## src/rtl/lfsr_pkg.sv

```systemverilog
// lfsr_pkg: FSM encoding, common tap masks and a default maximal-length tap table
// shared by lfsr_core and lfsr_gen.
package lfsr_pkg;

    typedef enum logic [0:0] {
        FILL = 1'b0,
        HOLD = 1'b1
    } lfsr_gen_state_e;

    localparam logic [7:0]  LFSR_TAPS_8  = 8'hB8;
    localparam logic [15:0] LFSR_TAPS_16 = 16'hB400;

    // Bit i set means state[i] feeds the XOR; 0 for widths outside 3..32.
    function automatic logic [31:0] lfsr_default_taps(input int width);
        case (width)
            3:       lfsr_default_taps = 32'h0000_0006;
            4:       lfsr_default_taps = 32'h0000_000C;
            5:       lfsr_default_taps = 32'h0000_0014;
            6:       lfsr_default_taps = 32'h0000_0030;
            7:       lfsr_default_taps = 32'h0000_0060;
            8:       lfsr_default_taps = 32'h0000_00B8;
            9:       lfsr_default_taps = 32'h0000_0110;
            10:      lfsr_default_taps = 32'h0000_0240;
            11:      lfsr_default_taps = 32'h0000_0500;
            12:      lfsr_default_taps = 32'h0000_0829;
            13:      lfsr_default_taps = 32'h0000_100D;
            14:      lfsr_default_taps = 32'h0000_2015;
            15:      lfsr_default_taps = 32'h0000_6000;
            16:      lfsr_default_taps = 32'h0000_B400;
            17:      lfsr_default_taps = 32'h0001_2000;
            18:      lfsr_default_taps = 32'h0002_0400;
            19:      lfsr_default_taps = 32'h0004_0023;
            20:      lfsr_default_taps = 32'h0009_0000;
            21:      lfsr_default_taps = 32'h0014_0000;
            22:      lfsr_default_taps = 32'h0030_0000;
            23:      lfsr_default_taps = 32'h0042_0000;
            24:      lfsr_default_taps = 32'h00E1_0000;
            25:      lfsr_default_taps = 32'h0120_0000;
            26:      lfsr_default_taps = 32'h0200_0023;
            27:      lfsr_default_taps = 32'h0400_0013;
            28:      lfsr_default_taps = 32'h0900_0000;
            29:      lfsr_default_taps = 32'h1400_0000;
            30:      lfsr_default_taps = 32'h2000_0029;
            31:      lfsr_default_taps = 32'h4800_0000;
            32:      lfsr_default_taps = 32'h8020_0003;
            default: lfsr_default_taps = 32'h0000_0000;
        endcase
    endfunction

endpackage

```

## src/rtl/lfsr_core.sv

```systemverilog
// lfsr_core: Fibonacci LFSR register. A zero seed is loaded as 1 so the
// all-zero lockup state can never be entered.
module lfsr_core
    import lfsr_pkg::*;
#(
    parameter int unsigned      WIDTH = 16,
    parameter logic [WIDTH-1:0] TAPS  = WIDTH'(lfsr_default_taps(WIDTH))
) (
    input  logic             clk,
    input  logic             rst_n,
    input  logic             load_i,
    input  logic [WIDTH-1:0] seed_i,
    input  logic             step_i,
    output logic [WIDTH-1:0] state_o,
    output logic [WIDTH-1:0] step_val_o,
    output logic [WIDTH-1:0] load_val_o,
    output logic             out_bit_o
);

    logic [WIDTH-1:0] state_q, state_d;
    logic [WIDTH-1:0] load_val;
    logic [WIDTH-1:0] step_val;

    always_comb begin
        load_val = (seed_i == '0) ? {{(WIDTH-1){1'b0}}, 1'b1} : seed_i;
        step_val = {state_q[WIDTH-2:0], ^(state_q & TAPS)};
        state_d  = state_q;
        if (load_i) begin
            state_d = load_val;
        end else if (step_i) begin
            state_d = step_val;
        end
    end

    always_ff @(posedge clk) begin
        if (!rst_n) begin
            state_q <= '1;
        end else begin
            state_q <= state_d;
        end
    end

    assign state_o    = state_q;
    assign step_val_o = step_val;
    assign load_val_o = load_val;
    assign out_bit_o  = state_q[WIDTH-1];

endmodule

```

## src/rtl/lfsr_gen.sv

```systemverilog
// lfsr_gen: packs LFSR output bits into OUT_BITS words offered on valid/ready.
// Define LFSR_GEN_PERIOD_EN to enable the period_wrap_o sequence-wrap detector.
//   state | meaning
//   FILL  | shifting LFSR bits into the word while en_i is high
//   HOLD  | complete word offered, LFSR frozen until accepted
module lfsr_gen
    import lfsr_pkg::*;
#(
    parameter int unsigned      WIDTH    = 16,
    parameter logic [WIDTH-1:0] TAPS     = WIDTH'(lfsr_default_taps(WIDTH)),
    parameter int unsigned      OUT_BITS = 8
) (
    input  logic                clk,
    input  logic                rst_n,
    input  logic                seed_load_i,
    input  logic [WIDTH-1:0]    seed_i,
    input  logic                en_i,
    output logic [OUT_BITS-1:0] word_o,
    output logic                word_valid_o,
    input  logic                word_ready_i,
    output logic [WIDTH-1:0]    state_o,
    output logic                period_wrap_o
);

    localparam int unsigned CNT_W  = $clog2(OUT_BITS + 1);
    localparam logic [0:0]  S_FILL = FILL;
    localparam logic [0:0]  S_HOLD = HOLD;

    logic [0:0]          fsm_q, fsm_d;
    logic [CNT_W-1:0]    cnt_q, cnt_d;
    logic [OUT_BITS-1:0] word_q, word_d;
    logic                step;
    logic                out_bit;
    logic [WIDTH-1:0]    step_val;
    logic [WIDTH-1:0]    load_val;

    lfsr_core #(
        .WIDTH (WIDTH),
        .TAPS  (TAPS)
    ) u_core (
        .clk        (clk),
        .rst_n      (rst_n),
        .load_i     (seed_load_i),
        .seed_i     (seed_i),
        .step_i     (step),
        .state_o    (state_o),
        .step_val_o (step_val),
        .load_val_o (load_val),
        .out_bit_o  (out_bit)
    );

    always_comb begin
        step   = 1'b0;
        fsm_d  = fsm_q;
        cnt_d  = cnt_q;
        word_d = word_q;
        if (seed_load_i) begin
            fsm_d  = S_FILL;
            cnt_d  = '0;
            word_d = '0;
        end else begin
            case (fsm_q)
                S_FILL: begin
                    if (en_i) begin
                        step   = 1'b1;
                        word_d = (word_q << 1) | OUT_BITS'(out_bit);
                        if (cnt_q == CNT_W'(OUT_BITS - 1)) begin
                            cnt_d = '0;
                            fsm_d = S_HOLD;
                        end else begin
                            cnt_d = cnt_q + CNT_W'(1);
                        end
                    end
                end
                S_HOLD: begin
                    if (word_ready_i) begin
                        fsm_d = S_FILL;
                    end
                end
                default: fsm_d = S_FILL;
            endcase
        end
    end

    always_ff @(posedge clk) begin
        if (!rst_n) begin
            fsm_q  <= S_FILL;
            cnt_q  <= '0;
            word_q <= '0;
        end else begin
            fsm_q  <= fsm_d;
            cnt_q  <= cnt_d;
            word_q <= word_d;
        end
    end

    assign word_o       = word_q;
    assign word_valid_o = (fsm_q == S_HOLD);

`ifdef LFSR_GEN_PERIOD_EN
    logic [WIDTH-1:0] ref_q;
    logic             wrap_q;

    // Reference tracks the effective start state: all ones after reset, else the last load.
    always_ff @(posedge clk) begin
        if (!rst_n) begin
            ref_q  <= '1;
            wrap_q <= 1'b0;
        end else begin
            wrap_q <= step && (step_val == ref_q);
            if (seed_load_i) begin
                ref_q <= load_val;
            end
        end
    end

    assign period_wrap_o = wrap_q;
`else
    logic unused_period;
    assign unused_period = ^{step_val, load_val};
    assign period_wrap_o = 1'b0;
`endif

endmodule

```

## config.mk

```make
export PLATFORM = ihp-sg13g2
export DESIGN_NAME = lfsr_gen
export DESIGN_NICKNAME = d
export VERILOG_FILES = /design/src/rtl/lfsr_pkg.sv /design/src/rtl/lfsr_core.sv /design/src/rtl/lfsr_gen.sv
export SDC_FILE = /design/constraint.sdc
export NUM_CORES = 1
export LEC_CHECK = 0
export BUFFER_PORTS_ARGS = -buffer_cell sg13g2_buf_2
export CELL_PAD_IN_SITES_DETAIL_PLACEMENT = 1
export CELL_PAD_IN_SITES_GLOBAL_PLACEMENT = 2
export CORE_ASPECT_RATIO = 0.6
export CORE_MARGIN = 20
export CORE_UTILIZATION = 35
export DETAILED_ROUTE_END_ITERATION = 10
export PLACE_DENSITY_LB_ADDON = 0.1
export SYNTH_ARGS = -nofsm -noshare
export SYNTH_HDL_FRONTEND = slang
export SYNTH_HIERARCHICAL = 1
export SYNTH_SLANG_ARGS = --single-unit
```

## constraint.sdc

```tcl
create_clock -name clk -period 2.9 [get_ports clk]
set_input_delay 0.145 -clock clk [delete_from_list [all_inputs] [get_ports clk]]
set_output_delay 0.145 -clock clk [all_outputs]
set_load 0.1 [all_outputs]
```

==> flow_summary.rst, run 1 <==
.. list-table::
   :header-rows: 1

   * - Metric
     - Value
   * - Number of clock sinks
     - 29
   * - Setup total negative slack
     - 0 ns
   * - Number of buffers added on ports
     - 45
   * - TritonCTS clock tree
     - built
   * - Count of antenna-violating nets left after detailed routing
     - 0
   * - PwrDens
     - 253 nW/um^2
   * - Max-cap violation count
     - 0
   * - Register-to-Register Setup Slack
     - 1.58 ns
   * - Number of cells traversed by the worst hold path
     - 2
   * - Number of failing setup endpoints in the final timing report
     - 0
   * - Source of the worst register-to-register timing path
     - word_valid_o$_SDFF_PP0_
   * - Fin Clk Skew
     - 0.00302 ns
   * - GRT Resource Usage Total
     - 5.08%
   * - Result of the run
     - complete, no violations
   * - Storage cell area
     - 1420 sq um
   * - Total congestion overflow
     - 0
   * - Setup repair after global routing missed its margin
     - false
   * - Comb power frac
     - 14.2%
   * - Post-synthesis instance area
     - 2880 sq um
   * - Antenna violations before repair
     - 0
   * - Ratio of final minimum period to clock period
     - 45.6%
   * - Die area
     - 17,300 sq um
   * - Gates resized, CTS repair
     - 0
   * - Global-route wire length before repair
     - 9.55 mm
   * - Data arrival, critical path
     - 1.42 ns
   * - Pre-Repair DR Iteration Count
     - 3
   * - Wire length per cell
     - 25.2 um
   * - Clock period minus worst slack
     - 1.32 ns
   * - Clock buffer count from CTS
     - 9
   * - Max-fanout violation count
     - 0
   * - Register share of total power
     - 61.2%
   * - Worst reg2reg endpoint
     - u_core/state_o[9]$_SDFFE_PN1P_
   * - Fraction of layout instances using a drive strength above 1
     - 23.9%
   * - Worst voltage drop across the vdd grid
     - 1580 uV
   * - Number of design-rule violations left by the first detailed-router iteration
     - 45
   * - Sw frac
     - 22.2%
   * - Footprint of the multi-input gates
     - 1220 sq um
   * - Instance count of the mapped netlist
     - 164
   * - Post-CTS setup buffer count
     - 0
   * - Slew at the pin closest to its max-slew limit
     - 0.220 ns
   * - Well tap count
     - 0
   * - Core area
     - 7500 sq um
   * - Die X
     - 157 um
   * - Clock Tree Root
     - sg13g2_buf_4
   * - Total placed instance area
     - 3370 sq um
   * - Pin count of the biggest net entering global routing
     - 9
   * - Number of filler cells placed in the layout
     - 532
   * - Peak Freq
     - 756 MHz
   * - Largest driver fanout on the critical path
     - 7
   * - Category of the critical setup timing path
     - flop to flop
   * - Required time at the worst-slack endpoint
     - 3.00 ns
   * - Deepest level of the CTS H-tree
     - 3
   * - Residual DRC count
     - 0
   * - Antenna fix cells
     - 0
   * - Internal power summed over all cells
     - 691 uW
   * - Number of nets in the finished design
     - 267
   * - Endpoint class of the critical path
     - flop
   * - Core Rows
     - 17
   * - Total Power
     - 889 uW
   * - Top-level port count
     - 47
   * - Static leakage
     - 242 nW
   * - RD Place Congestion
     - 0.499
   * - Hold_ws
     - 0.114 ns
   * - Worst setup SP type
     - flop
   * - Clock transition at the register clock pins on the worst setup and hold paths after CTS
     - 0.04 ns
   * - Vias after detailed routing
     - 1,267
   * - Relative slew margins
     - 91.2%
   * - Startpoint of the most critical hold path
     - rst_n
   * - Insertion delay of the later-clocked pin in the worst-skew pair
     - 0.22 ns
   * - Fin. Hold Viols
     - 0
   * - Area growth from synthesis to layout
     - 22.2%
   * - Hold Path Class
     - input pin to flop
   * - R2R depth
     - 6
   * - Share of power burned in the clock network
     - 24.6%
   * - Chip Height
     - 110 um
   * - Non-Filler Cell Area, Final
     - 3520 sq um
   * - Deepest clock path buffer count
     - 2
   * - Starting density of the core
     - 38.4%
   * - Syn Area/Cell
     - 17.6 sq um
   * - Switch Pwr
     - 198 uW
   * - # hold bufs at CTS
     - 0
   * - Via/cell ratio
     - 5.13
   * - Number of global-route vias before repair
     - 1,461
   * - Number of pins exceeding their max-slew limit in the final report
     - 0
   * - Total Wirelength
     - 6.24 mm
   * - Count of yosys warnings during synthesis
     - 4
   * - Hold path endpoint
     - u_core/state_o[3]$_SDFFE_PN1P_
   * - Post-detail-place hpwl
     - 5.03 mm
registers in the layout, indices dropped and copies added, names as in the netlist:
name and flops:
cnt_q 4, u_core/state_o 16, word_valid_o 1, word_o 8
power groups by stage:
stage                     clock, mW  sequential [mW]  combinational (mW)
final                         0.219            0.544               0.126
after global routing          0.240            0.545               0.135
after CTS                     0.225            0.544               0.127
after floorplan                   0            0.589              0.0595
after detailed placement          0            0.549               0.126
after global placement            0            0.549               0.125
worst max-delay path: stages, from the launching register on:
cell and delay, ns:
sg13g2_dfrbpq_1 0.22, sg13g2_nand2b_1 0.14, sg13g2_nor2_1 0.20, sg13g2_buf_1 0.24, sg13g2_mux2_1 0.22, sg13g2_o21ai_1 0.11
sg13g2_nand2_1 0.07
how the worst max path moves through the flow:
stage / start / endpoint / slack [ns] / cells past startpoint
floorplan: word_valid_o$_SDFF_PP0_ / u_core/state_o[2]$_SDFFE_PN1P_ / 1.48 / 8
global placement: word_valid_o$_SDFF_PP0_ / u_core/state_o[6]$_SDFFE_PN1P_ / 1.66 / 6
detailed placement: word_valid_o$_SDFF_PP0_ / u_core/state_o[8]$_SDFFE_PN1P_ / 1.57 / 6
CTS: word_valid_o$_SDFF_PP0_ / u_core/state_o[9]$_SDFFE_PN1P_ / 1.55 / 6
global route: word_valid_o$_SDFF_PP0_ / u_core/state_o[8]$_SDFFE_PN1P_ / 1.48 / 6
finish: word_valid_o$_SDFF_PP0_ / u_core/state_o[9]$_SDFFE_PN1P_ / 1.58 / 6
per-stage QoR:
step / util, % / cells / setup WS, ns
2_1_floorplan: - / 191 / 1.48
3_3_place_gp: 45.0 / 235 / 1.66
3_5_place_dp: 45.0 / 235 / 1.57
4_1_cts: 47.0 / 247 / 1.55
5_1_grt: 47.0 / 247 / 1.48
6_report: 47.0 / 247 / 1.58
final cells by class:
type,count,share of cell area [%]
clock buffer,9,3.71
clock inverter,3,0.464
inverter,3,0.464
multi-input combinational,116,34.7
sequential,29,40.4
tie,30,6.19
timing repair buffer,57,14.1
per-layer routing:
layer / wire, um / global-route usage [%]
Metal2: 3460 / 12.1
Metal3: 2780 / 8.53
Metal4: 0 / 0
Metal5: 0 / 0
cells in the final DEF (no fill, tap or decap):
cell / instances
sg13g2_nand4_1: 3
sg13g2_buf_4: 9
sg13g2_nand3b_1: 3
sg13g2_a21oi_1: 10
sg13g2_and2_1: 1
sg13g2_dfrbpq_1: 29
sg13g2_tielo: 1
sg13g2_tiehi: 29
sg13g2_xnor2_1: 3
sg13g2_inv_1: 6
sg13g2_xor2_1: 2
sg13g2_nor2_1: 3
sg13g2_nor2b_2: 2
sg13g2_nand2_1: 32
sg13g2_or4_1: 1
sg13g2_nor4_2: 3
sg13g2_o21ai_1: 17
sg13g2_buf_2: 45
sg13g2_mux2_1: 15
sg13g2_nand2b_1: 18
sg13g2_buf_1: 12
sg13g2_and3_1: 1
sg13g2_nor3_1: 2
Power figures use the tool's default switching activity.
==> run 2: changes to the inputs <==
--- a/config.mk
+++ b/config.mk
@@ -10,7 +10,7 @@
 export CELL_PAD_IN_SITES_GLOBAL_PLACEMENT = 2
 export CORE_ASPECT_RATIO = 0.6
 export CORE_MARGIN = 20
-export CORE_UTILIZATION = 35
+export CORE_UTILIZATION = 34
 export DETAILED_ROUTE_END_ITERATION = 10
 export PLACE_DENSITY_LB_ADDON = 0.1
 export SYNTH_ARGS = -nofsm -noshare
==> constraint.sdc (replaced) <==
create_clock -name clk -period 1.4 [get_ports clk]
set_input_delay 0.07 -clock clk [delete_from_list [all_inputs] [get_ports clk]]
set_output_delay 0.07 -clock clk [all_outputs]
set_load 0.1 [all_outputs]
==> run 2 against run 1 <==
Net effect:
- cell count up 1.6%
- sequential share of layout area down 0.30 points
- register-to-register slack got worse by 1.4 ns
- combinational power rose by 110%
- critical path depth unchanged
- first-iteration DRC count grew 76%
- design area up 0.88%
==> flow_summary.rst, run 2 (same netlist as run 1, synthesis figures left out) <==
.. list-table::
   :header-rows: 1

   * - Metric
     - Value
   * - Deepest clock path buffer count
     - 2 (unchanged)
   * - Starting density of the core
     - 35.7% (was 38.4%)
   * - Die X
     - 159 um (was 157 um)
   * - Well tap count
     - 0 (unchanged)
   * - Register-to-Register Setup Slack
     - 0.18 ns (was 1.58 ns)
   * - Die area
     - 17,700 sq um (was 17,300 sq um)
   * - GRT Resource Usage Total
     - 4.94% (was 5.08%)
   * - Core area
     - 8070 sq um (was 7500 sq um)
   * - Total Wirelength
     - 5.98 mm (was 6.24 mm)
   * - Pin count of the biggest net entering global routing
     - 9 (unchanged)
   * - Clock transition at the register clock pins on the worst setup and hold paths after CTS
     - 0.04 ns (about the same)
   * - Non-Filler Cell Area, Final
     - 3550 sq um (was 3520 sq um)
   * - Clock period minus worst slack
     - 1.22 ns (was 1.32 ns)
   * - Hold path endpoint
     - u_core/state_o[13]$_SDFFE_PN1P_ (was u_core/state_o[3]$_SDFFE_PN1P_)
   * - Max reg flops
     - 16 (unchanged)
   * - Metal4 usage in global routing
     - 0% (unchanged)
   * - Category of the critical setup timing path
     - flop to flop (unchanged)
   * - Number of cells traversed by the worst hold path
     - 2 (unchanged)
   * - Max-cap violation count
     - 0 (unchanged)
   * - Hold Path Class
     - input pin to flop (unchanged)
   * - # hold bufs at CTS
     - 0 (unchanged)
   * - PwrDens
     - 530 nW/um^2 (was 253 nW/um^2)
   * - Fin Clk Skew
     - 0.00603 ns (was 0.00302 ns)
   * - Clock Tree Root
     - sg13g2_buf_4 (unchanged)
   * - Startpoint of the most critical hold path
     - rst_n (unchanged)
   * - Internal power summed over all cells
     - 1.46 mW (was 691 uW)
   * - Result of the run
     - complete, no violations (unchanged)
   * - Max-fanout violation count
     - 0 (unchanged)
   * - Post-CTS setup buffer count
     - 0 (unchanged)
   * - Comb power frac
     - 13.9% (was 14.2%)
   * - Critical Path Slowest Stage Cell
     - sg13g2_buf_1 (unchanged)
   * - Static leakage
     - 273 nW (was 242 nW)
   * - Share of power burned in the clock network
     - 26.3% (was 24.6%)
   * - Number of failing setup endpoints in the final timing report
     - 0 (unchanged)
   * - Layer with the highest usage
     - Metal2 (unchanged)
   * - Area growth from synthesis to layout
     - 23.3% (was 22.2%)
   * - GR Util Metal2
     - 12.1% (about the same)
   * - Global-route wire length before repair
     - 9.66 mm (was 9.55 mm)
   * - RD Place Congestion
     - 0.491 (was 0.499)
   * - Worst setup SP type
     - flop (unchanged)
   * - Worst reg2reg endpoint
     - u_core/state_o[8]$_SDFFE_PN1P_ (was u_core/state_o[9]$_SDFFE_PN1P_)
   * - Largest driver fanout on the critical path
     - 8 (was 7)
   * - Top-level port count
     - 47 (unchanged)
   * - Chip Height
     - 111 um (was 110 um)
   * - Number of clock sinks
     - 29 (unchanged)
   * - Antenna violations before repair
     - 0 (unchanged)
   * - GR Layer Usage Metal3
     - 8.19% (was 8.53%)
   * - Register share of total power
     - 59.8% (was 61.2%)
   * - Most frequent cells in the layout
     - 45 x sg13g2_buf_2, 32 x sg13g2_nand2_1, 29 x sg13g2_tiehi (was 45 x sg13g2_buf_2, 32 x sg13g2_nand2_1, 29 x sg13g2_dfrbpq_1, 29 x sg13g2_tiehi, 18 x sg13g2_nand2b_1)
   * - Gates resized, CTS repair
     - 0 (unchanged)
   * - Core Rows
     - 18 (was 17)
   * - Setup total negative slack
     - 0 ns (unchanged)
   * - Cells along the critical path
     - nand2b_1 -> nor2_1 -> buf_1 -> mux2_1 -> o21ai_1 -> nand2_1 (unchanged)
   * - Setup repair after global routing missed its margin
     - false (unchanged)
   * - Max stage delay on crit path
     - 0.24 ns (about the same)
   * - Vias after detailed routing
     - 1,293 (was 1,267)
   * - Peak Freq
     - 819 MHz (was 756 MHz)
   * - Most common cell after layout, fill and taps aside
     - sg13g2_buf_2 (unchanged)
   * - Number of nets in the finished design
     - 267 (unchanged)
   * - Residual DRC count
     - 0 (unchanged)
   * - Sw frac
     - 22.2% (about the same)
   * - Relative slew margins
     - 91.0% (was 91.2%)
   * - Number of pins exceeding their max-slew limit in the final report
     - 0 (unchanged)
   * - Pre-Repair DR Iteration Count
     - 3 (unchanged)
   * - Endpoint class of the critical path
     - flop (unchanged)
   * - Count of antenna-violating nets left after detailed routing
     - 0 (unchanged)
   * - Worst voltage drop across the vdd grid
     - 5640 uV (was 1580 uV)
   * - Slew at the pin closest to its max-slew limit
     - 0.225 ns (was 0.220 ns)
   * - Clock buffer count from CTS
     - 9 (unchanged)
   * - Number of global-route vias before repair
     - 1,509 (was 1,461)
   * - Number of buffers added on ports
     - 45 (unchanged)
   * - Total placed instance area
     - 3370 sq um (about the same)
   * - R2R depth
     - 6 (unchanged)
   * - Ratio of final minimum period to clock period
     - 87.2% (was 45.6%)
   * - Antenna fix cells
     - 0 (unchanged)
   * - Via/cell ratio
     - 5.15 (was 5.13)
   * - Fraction of layout instances using a drive strength above 1
     - 23.9% (about the same)
   * - Data arrival, critical path
     - 1.32 ns (was 1.42 ns)
   * - Required time at the worst-slack endpoint
     - 1.50 ns (was 3.00 ns)
   * - Number of design-rule violations left by the first detailed-router iteration
     - 79 (was 45)
   * - TritonCTS clock tree
     - built (unchanged)
   * - Source of the worst register-to-register timing path
     - word_valid_o$_SDFF_PP0_ (unchanged)
   * - Post-detail-place hpwl
     - 4.88 mm (was 5.03 mm)
   * - Deepest level of the CTS H-tree
     - 3 (unchanged)
   * - Wire length per cell
     - 23.8 um (was 25.2 um)
   * - Insertion delay of the later-clocked pin in the worst-skew pair
     - 0.22 ns (about the same)
   * - Switch Pwr
     - 419 uW (was 198 uW)
   * - Total congestion overflow
     - 0 (unchanged)
   * - Fin. Hold Viols
     - 0 (unchanged)
[run 2: cell types whose count changed in the layout (fill, tap and decap cells not counted)]
cell / change
sg13g2_dfrbpq_2: +1
sg13g2_buf_1: +4
sg13g2_dfrbpq_1: -1
[run 2: power groups by stage]
stage,logic [mW],clock network (mW),registers [mW]
floorplan,0.123,0,1.22
global placement,0.260,0,1.14
detailed placement,0.262,0,1.14
CTS,0.262,0.518,1.13
global route,0.282,0.552,1.13
finish,0.261,0.496,1.13
[run 2: worst max path at each step]
stage / from / end / slack [ns]
after floorplan: word_valid_o$_SDFF_PP0_ / u_core/state_o[2]$_SDFFE_PN1P_ / 0.12
after global placement: word_valid_o$_SDFF_PP0_ / u_core/state_o[3]$_SDFFE_PN1P_ / 0.26
after detailed placement: word_valid_o$_SDFF_PP0_ / u_core/state_o[8]$_SDFFE_PN1P_ / 0.17
after CTS: word_valid_o$_SDFF_PP0_ / u_core/state_o[8]$_SDFFE_PN1P_ / 0.16
after global routing: word_valid_o$_SDFF_PP0_ / u_core/state_o[8]$_SDFFE_PN1P_ / 0.07
final: word_valid_o$_SDFF_PP0_ / u_core/state_o[8]$_SDFFE_PN1P_ / 0.18
[run 2: routing by layer]
layer   routed length [um]  part of all wire [%]  vias up
Metal4                   7                  0.12        0
Metal2                3160                    53      584
Metal3                2800                    47        2
Metal1                   -                     -      707
Metal5                   0                     0        -
[run 2: cell type report]
class	instances	area, sq um
clock buffers	13	160
clock inverters	3	16.3
fillers	580	4520
inverters	3	16.3
multi-input cells	116	1220
flip-flops and latches	29	1420
tie cells	30	218
repair buffers	57	495
[run 2: through the flow]
stage          setup WS, ns  std cells  hold slack (ns)  total power [mW]  util [%]
6_report              0.179        251           0.0370              1.88      44.0
5_1_grt              0.0747        251           0.0302              1.96      44.0
4_1_cts               0.161        251           0.0311              1.91      44.0
3_5_place_dp          0.166        235            0.272              1.40      41.8
3_3_place_gp          0.256        235            0.268              1.40      41.8
2_1_floorplan         0.120        191            0.191              1.34         -
[run 2: critical path: cells and delay by family (launching register included)]
| family | cells | cell delay [ns] |
|---|---|---|
| mux | 1 | 0.21 |
| buf+inv | 1 | 0.24 |
| simple gates | 3 | 0.34 |
| flops | 1 | 0.20 |
| compound gates | 1 | 0.10 |
==> run 3: changes to the inputs <==
--- a/config.mk
+++ b/config.mk
@@ -9,11 +9,10 @@
 export CELL_PAD_IN_SITES_DETAIL_PLACEMENT = 1
 export CELL_PAD_IN_SITES_GLOBAL_PLACEMENT = 2
 export CORE_ASPECT_RATIO = 0.6
-export CORE_MARGIN = 20
+export CORE_MARGIN = 24
 export CORE_UTILIZATION = 34
 export DETAILED_ROUTE_END_ITERATION = 10
 export PLACE_DENSITY_LB_ADDON = 0.1
 export SYNTH_ARGS = -nofsm -noshare
 export SYNTH_HDL_FRONTEND = slang
-export SYNTH_HIERARCHICAL = 1
 export SYNTH_SLANG_ARGS = --single-unit
==> constraint.sdc (replaced) <==
create_clock -name clk -period 1.2 [get_ports clk]
set_input_delay 0.06 -clock clk [delete_from_list [all_inputs] [get_ports clk]]
set_output_delay 0.06 -clock clk [all_outputs]
set_load 0.1 [all_outputs]
==> run 3 against run 2 <==
Net effect:
- area after synthesis down 2.9%
- synthesized cell count down 4.3%
- clock-buffer cell count unchanged
- highest routed layer unchanged
- clock skew up 0.0023 ns
==> flow_summary.rst, run 3 <==
.. list-table::
   :header-rows: 1

   * - Metric
     - Value
   * - Hold_ws
     - 0.0882 ns (was 0.0370 ns)
   * - Pre-Repair DR Iteration Count
     - 4 (was 3)
   * - Prevailing post-synth register cell
     - sg13g2_dfrbpq_1
   * - Max-fanout violation count
     - 0 (unchanged)
   * - Metal3 routed wirelength
     - 2.84 mm (was 2.80 mm)
   * - Vias after detailed routing
     - 1,256 (was 1,293)
   * - R2R depth
     - 5 (was 6)
   * - Max stage delay on crit path
     - 0.21 ns (was 0.24 ns)
   * - Number of different library cells in the post-synthesis netlist
     - 27
   * - Switch Pwr
     - 490 uW (was 419 uW)
   * - Non-Filler Cell Area, Final
     - 3480 sq um (was 3550 sq um)
   * - Most common cell after layout, fill and taps aside
     - sg13g2_buf_2 (unchanged)
   * - Count of yosys warnings during synthesis
     - 1 (was 4)
   * - Startpoint of the most critical hold path
     - seed_load_i (was rst_n)
   * - Instance count of the mapped netlist
     - 157 (was 164)
   * - Share of Yosys cell area claimed by the top area cell type
     - 50.8%
   * - Number of global-route vias before repair
     - 1,413 (was 1,509)
   * - Count of antenna-violating nets left after detailed routing
     - 0 (unchanged)
   * - Static leakage
     - 244 nW (was 273 nW)
   * - Pin count of the biggest net entering global routing
     - 9 (unchanged)
   * - Number of pins exceeding their max-slew limit in the final report
     - 0 (unchanged)
   * - Biggest area consumer among synthesized cells
     - sg13g2_dfrbpq_1
   * - Commonest cells in the netlist
     - 33 x sg13g2_nand2_1, 29 x sg13g2_dfrbpq_1, 16 x sg13g2_nand2b_1, 16 x sg13g2_o21ai_1, 12 x sg13g2_mux2_1
   * - Number of cells traversed by the worst hold path
     - 3 (was 2)
   * - Post-route core utilization
     - 46.4% (was 44.0%)
   * - Clock Tree Root
     - sg13g2_buf_4 (unchanged)
   * - Max-cap violation count
     - 0 (unchanged)
   * - Post-synthesis instance area
     - 2800 sq um (was 2880 sq um)
   * - Core area
     - 7500 sq um (was 8070 sq um)
   * - Well tap count
     - 0 (unchanged)
   * - Total placed instance area
     - 3300 sq um (was 3370 sq um)
   * - Proportion of synthesized chip area in sequential cells
     - 50.8%
   * - # hold bufs at CTS
     - 0 (unchanged)
   * - Via/cell ratio
     - 5.11 (was 5.15)
   * - Starting density of the core
     - 37.3% (was 35.7%)
   * - Number of design-rule violations left by the first detailed-router iteration
     - 62 (was 79)
   * - PwrDens
     - 632 nW/um^2 (was 530 nW/um^2)
   * - Worst voltage drop across the vdd grid
     - 6550 uV (was 5640 uV)
   * - Hold path endpoint
     - u_core.state_o[8]$_SDFFE_PN1P_ (was u_core/state_o[13]$_SDFFE_PN1P_)
   * - Post-route insts no fill
     - 246 (was 251)
   * - Total congestion overflow
     - 0 (unchanged)
   * - Hold Path Class
     - input pin to flop (unchanged)
   * - Die X
     - 165 um (was 159 um)
   * - Setup repair after global routing missed its margin
     - false (unchanged)
   * - Critical Path Slowest Stage Cell
     - sg13g2_dfrbpq_2 (was sg13g2_buf_1)
   * - Core Rows
     - 17 (was 18)
   * - Compound-gate portion of the synthesized area
     - 8.31%
   * - Clock buffer count from CTS
     - 9 (unchanged)
   * - Share of power burned in the clock network
     - 26.3% (about the same)
   * - Largest driver fanout on the critical path
     - 8 (unchanged)
   * - Required time at the worst-slack endpoint
     - 1.29 ns (was 1.50 ns)
   * - Gates resized, CTS repair
     - 0 (unchanged)
   * - Fraction of layout instances using a drive strength above 1
     - 24.8% (was 23.9%)
   * - Deepest level of the CTS H-tree
     - 3 (unchanged)
   * - Footprint of the multi-input gates
     - 1150 sq um (was 1220 sq um)
   * - Slew at the pin closest to its max-slew limit
     - 0.221 ns (was 0.225 ns)
   * - Post-CTS setup buffer count
     - 0 (unchanged)
   * - Area contributors post-synth
     - sg13g2_dfrbpq_1 51%, sg13g2_nand2_1 8.6%, sg13g2_mux2_1 7.8%
   * - Fin Clk Skew
     - 0.00836 ns (was 0.00603 ns)
   * - Register bit count reported by yosys
     - 29
   * - Syn Area/Cell
     - 17.8 sq um (was 17.6 sq um)
   * - Result of the run
     - complete, no violations (unchanged)
   * - Comb power frac
     - 13.8% (was 13.9%)
   * - Sw frac
     - 22.3% (was 22.2%)
   * - Number of nets in the finished design
     - 262 (was 267)
   * - Worst reg2reg endpoint
     - word_o[0]$_SDFFE_PP0P_ (was u_core/state_o[8]$_SDFFE_PN1P_)
   * - Clock period minus worst slack
     - 1.04 ns (was 1.22 ns)
   * - Relative slew margins
     - 91.2% (was 91.0%)
   * - Storage cell area
     - 1420 sq um (unchanged)
   * - RD Place Congestion
     - 0.472 (was 0.491)
   * - Number of buffers added on ports
     - 45 (unchanged)
   * - Wire length per cell
     - 25.6 um (was 23.8 um)
   * - Main combinational cell family by area after synthesis
     - simple AND/OR/NAND/NOR gates
   * - Residual DRC count
     - 0 (unchanged)
   * - Antenna violations before repair
     - 0 (unchanged)
   * - Metal4 WL
     - 10 um (was 7 um)
   * - Number of filler cells placed in the layout
     - 535 (was 580)
   * - Number of clock sinks
     - 29 (unchanged)
   * - Peak Freq
     - 965 MHz (was 819 MHz)
   * - Global-route wire length before repair
     - 9.91 mm (was 9.66 mm)
   * - Simple-gate share of the synthesized area
     - 19.9%
   * - Number of placed instances with taps included
     - 230 (was 235)
   * - Largest delay share family, worst path
     - buffers and inverters (was simple AND/OR/NAND/NOR gates)
   * - Fin. Hold Viols
     - 0 (unchanged)
   * - Post-detail-place hpwl
     - 5.25 mm (was 4.88 mm)
   * - Category of the critical setup timing path
     - flop to flop (unchanged)
   * - Most frequent cells in the layout
     - 46 x sg13g2_buf_2, 33 x sg13g2_nand2_1, 29 x sg13g2_tiehi (was 45 x sg13g2_buf_2, 32 x sg13g2_nand2_1, 29 x sg13g2_tiehi)
   * - Chip Height
     - 118 um (was 111 um)
   * - Area growth from synthesis to layout
     - 24.3% (was 23.3%)
   * - DP Worst Slack
     - 0.162 ns (was 0.166 ns)
   * - Xor and xnor area share after synthesis
     - 3.11%
   * - Data arrival, critical path
     - 1.13 ns (was 1.32 ns)
   * - Register-to-Register Setup Slack
     - 0.16 ns (was 0.18 ns)
   * - Insertion delay of the later-clocked pin in the worst-skew pair
     - 0.23 ns (was 0.22 ns)
   * - Antenna fix cells
     - 0 (unchanged)
   * - Total Power
     - 2.20 mW (was 1.88 mW)
   * - Internal power summed over all cells
     - 1.71 mW (was 1.46 mW)
   * - Cells along the critical path
     - nand2b_2 -> buf_1 -> buf_1 -> nand2_1 -> a21oi_1 (was nand2b_1 -> nor2_1 -> buf_1 -> mux2_1 -> o21ai_1 -> nand2_1)
   * - Max reg flops
     - 16 (unchanged)
   * - Die area
     - 19,500 sq um (was 17,700 sq um)
   * - Number of failing setup endpoints in the final timing report
     - 0 (unchanged)
   * - Register share of total power
     - 59.8% (about the same)
   * - Most frequently used cell type in the post-synthesis netlist
     - sg13g2_nand2_1
   * - Deepest clock path buffer count
     - 2 (unchanged)
   * - Library cell appearing most often on the critical path
     - sg13g2_buf_1
   * - Metal2 routed wirelength after detailed routing
     - 3.44 mm (was 3.16 mm)
   * - TritonCTS clock tree
     - built (unchanged)
   * - Setup total negative slack
     - 0 ns (unchanged)
   * - Proportion of synthesized area in mux cells
     - 9.93%
   * - Clock transition at the register clock pins on the worst setup and hold paths after CTS
     - 0.04 ns (about the same)
   * - Worst setup SP type
     - flop (unchanged)
   * - Ratio of final minimum period to clock period
     - 86.4% (was 87.2%)
   * - Number of buffers and inverters on the critical path
     - 2 (was 1)
   * - Final worst slack
     - 0.163 ns (was 0.179 ns)
   * - Total Wirelength
     - 6.29 mm (was 5.98 mm)
   * - GRT Resource Usage Total
     - 4.75% (was 4.94%)
   * - Top-level port count
     - 47 (unchanged)
   * - Source of the worst register-to-register timing path
     - word_valid_o$_SDFF_PP0_ (unchanged)
   * - Endpoint class of the critical path
     - flop (unchanged)
run 3: routing by layer:
layer	track usage (%)	part of all wire, %	vias to the layer above
Metal5	0	0	-
Metal4	0	0.16	0
Metal3	7.56	45	4
Metal2	11.9	55	561
Metal1	-	-	691
run 3: kinds of logic (layout without fill, tap and decap cells):
logic type / after synthesis / after routing
simple gates: 66 / 66
compound gates: 25 / 25
mux: 15 / 15
xor+xnor: 6 / 6
flops: 29 / 29
other cells: 2 / 30
buf+inv: 14 / 75
run 3: worst max path at each step:
stage | start | endpoint | slack (ns) | cells after the start
5_1_grt | word_valid_o$_SDFF_PP0_ | word_o[0]$_SDFFE_PP0P_ | 0.04 | 5
2_1_floorplan | word_valid_o$_SDFF_PP0_ | u_core.state_o[10]$_SDFFE_PN1P_ | 0.14 | 6
6_report | word_valid_o$_SDFF_PP0_ | word_o[0]$_SDFFE_PP0P_ | 0.16 | 5
3_3_place_gp | word_valid_o$_SDFF_PP0_ | u_core.state_o[14]$_SDFFE_PN1P_ | 0.24 | 5
4_1_cts | word_valid_o$_SDFF_PP0_ | word_o[0]$_SDFFE_PP0P_ | 0.14 | 5
3_5_place_dp | word_valid_o$_SDFF_PP0_ | word_o[5]$_SDFFE_PP0P_ | 0.16 | 5
run 3: tightest hold or removal path, delay by kind of cell:
| family | cells | cell delay, ns |
|---|---|---|
| buf+inv | 1 | 0.08 |
| compound gates | 1 | 0.07 |
| simple gates | 1 | 0.04 |
run 3: area by class of cell:
class | count | share of cell area, %
flip-flops and latches | 29 | 40.9
multi-input cells | 112 | 33.1
repair buffers | 57 | 14.3
tie cells | 30 | 6.26
clock buffers | 13 | 4.59
clock inverters | 3 | 0.470
inverters | 2 | 0.313
run 3: power by group through the flow:
stage / sequential [mW] / combinational, mW / clock [mW]
global route: 1.32 / 0.330 / 0.646
finish: 1.31 / 0.304 / 0.579
floorplan: 1.43 / 0.142 / 0
global placement: 1.33 / 0.303 / 0
CTS: 1.32 / 0.307 / 0.592
detailed placement: 1.33 / 0.306 / 0
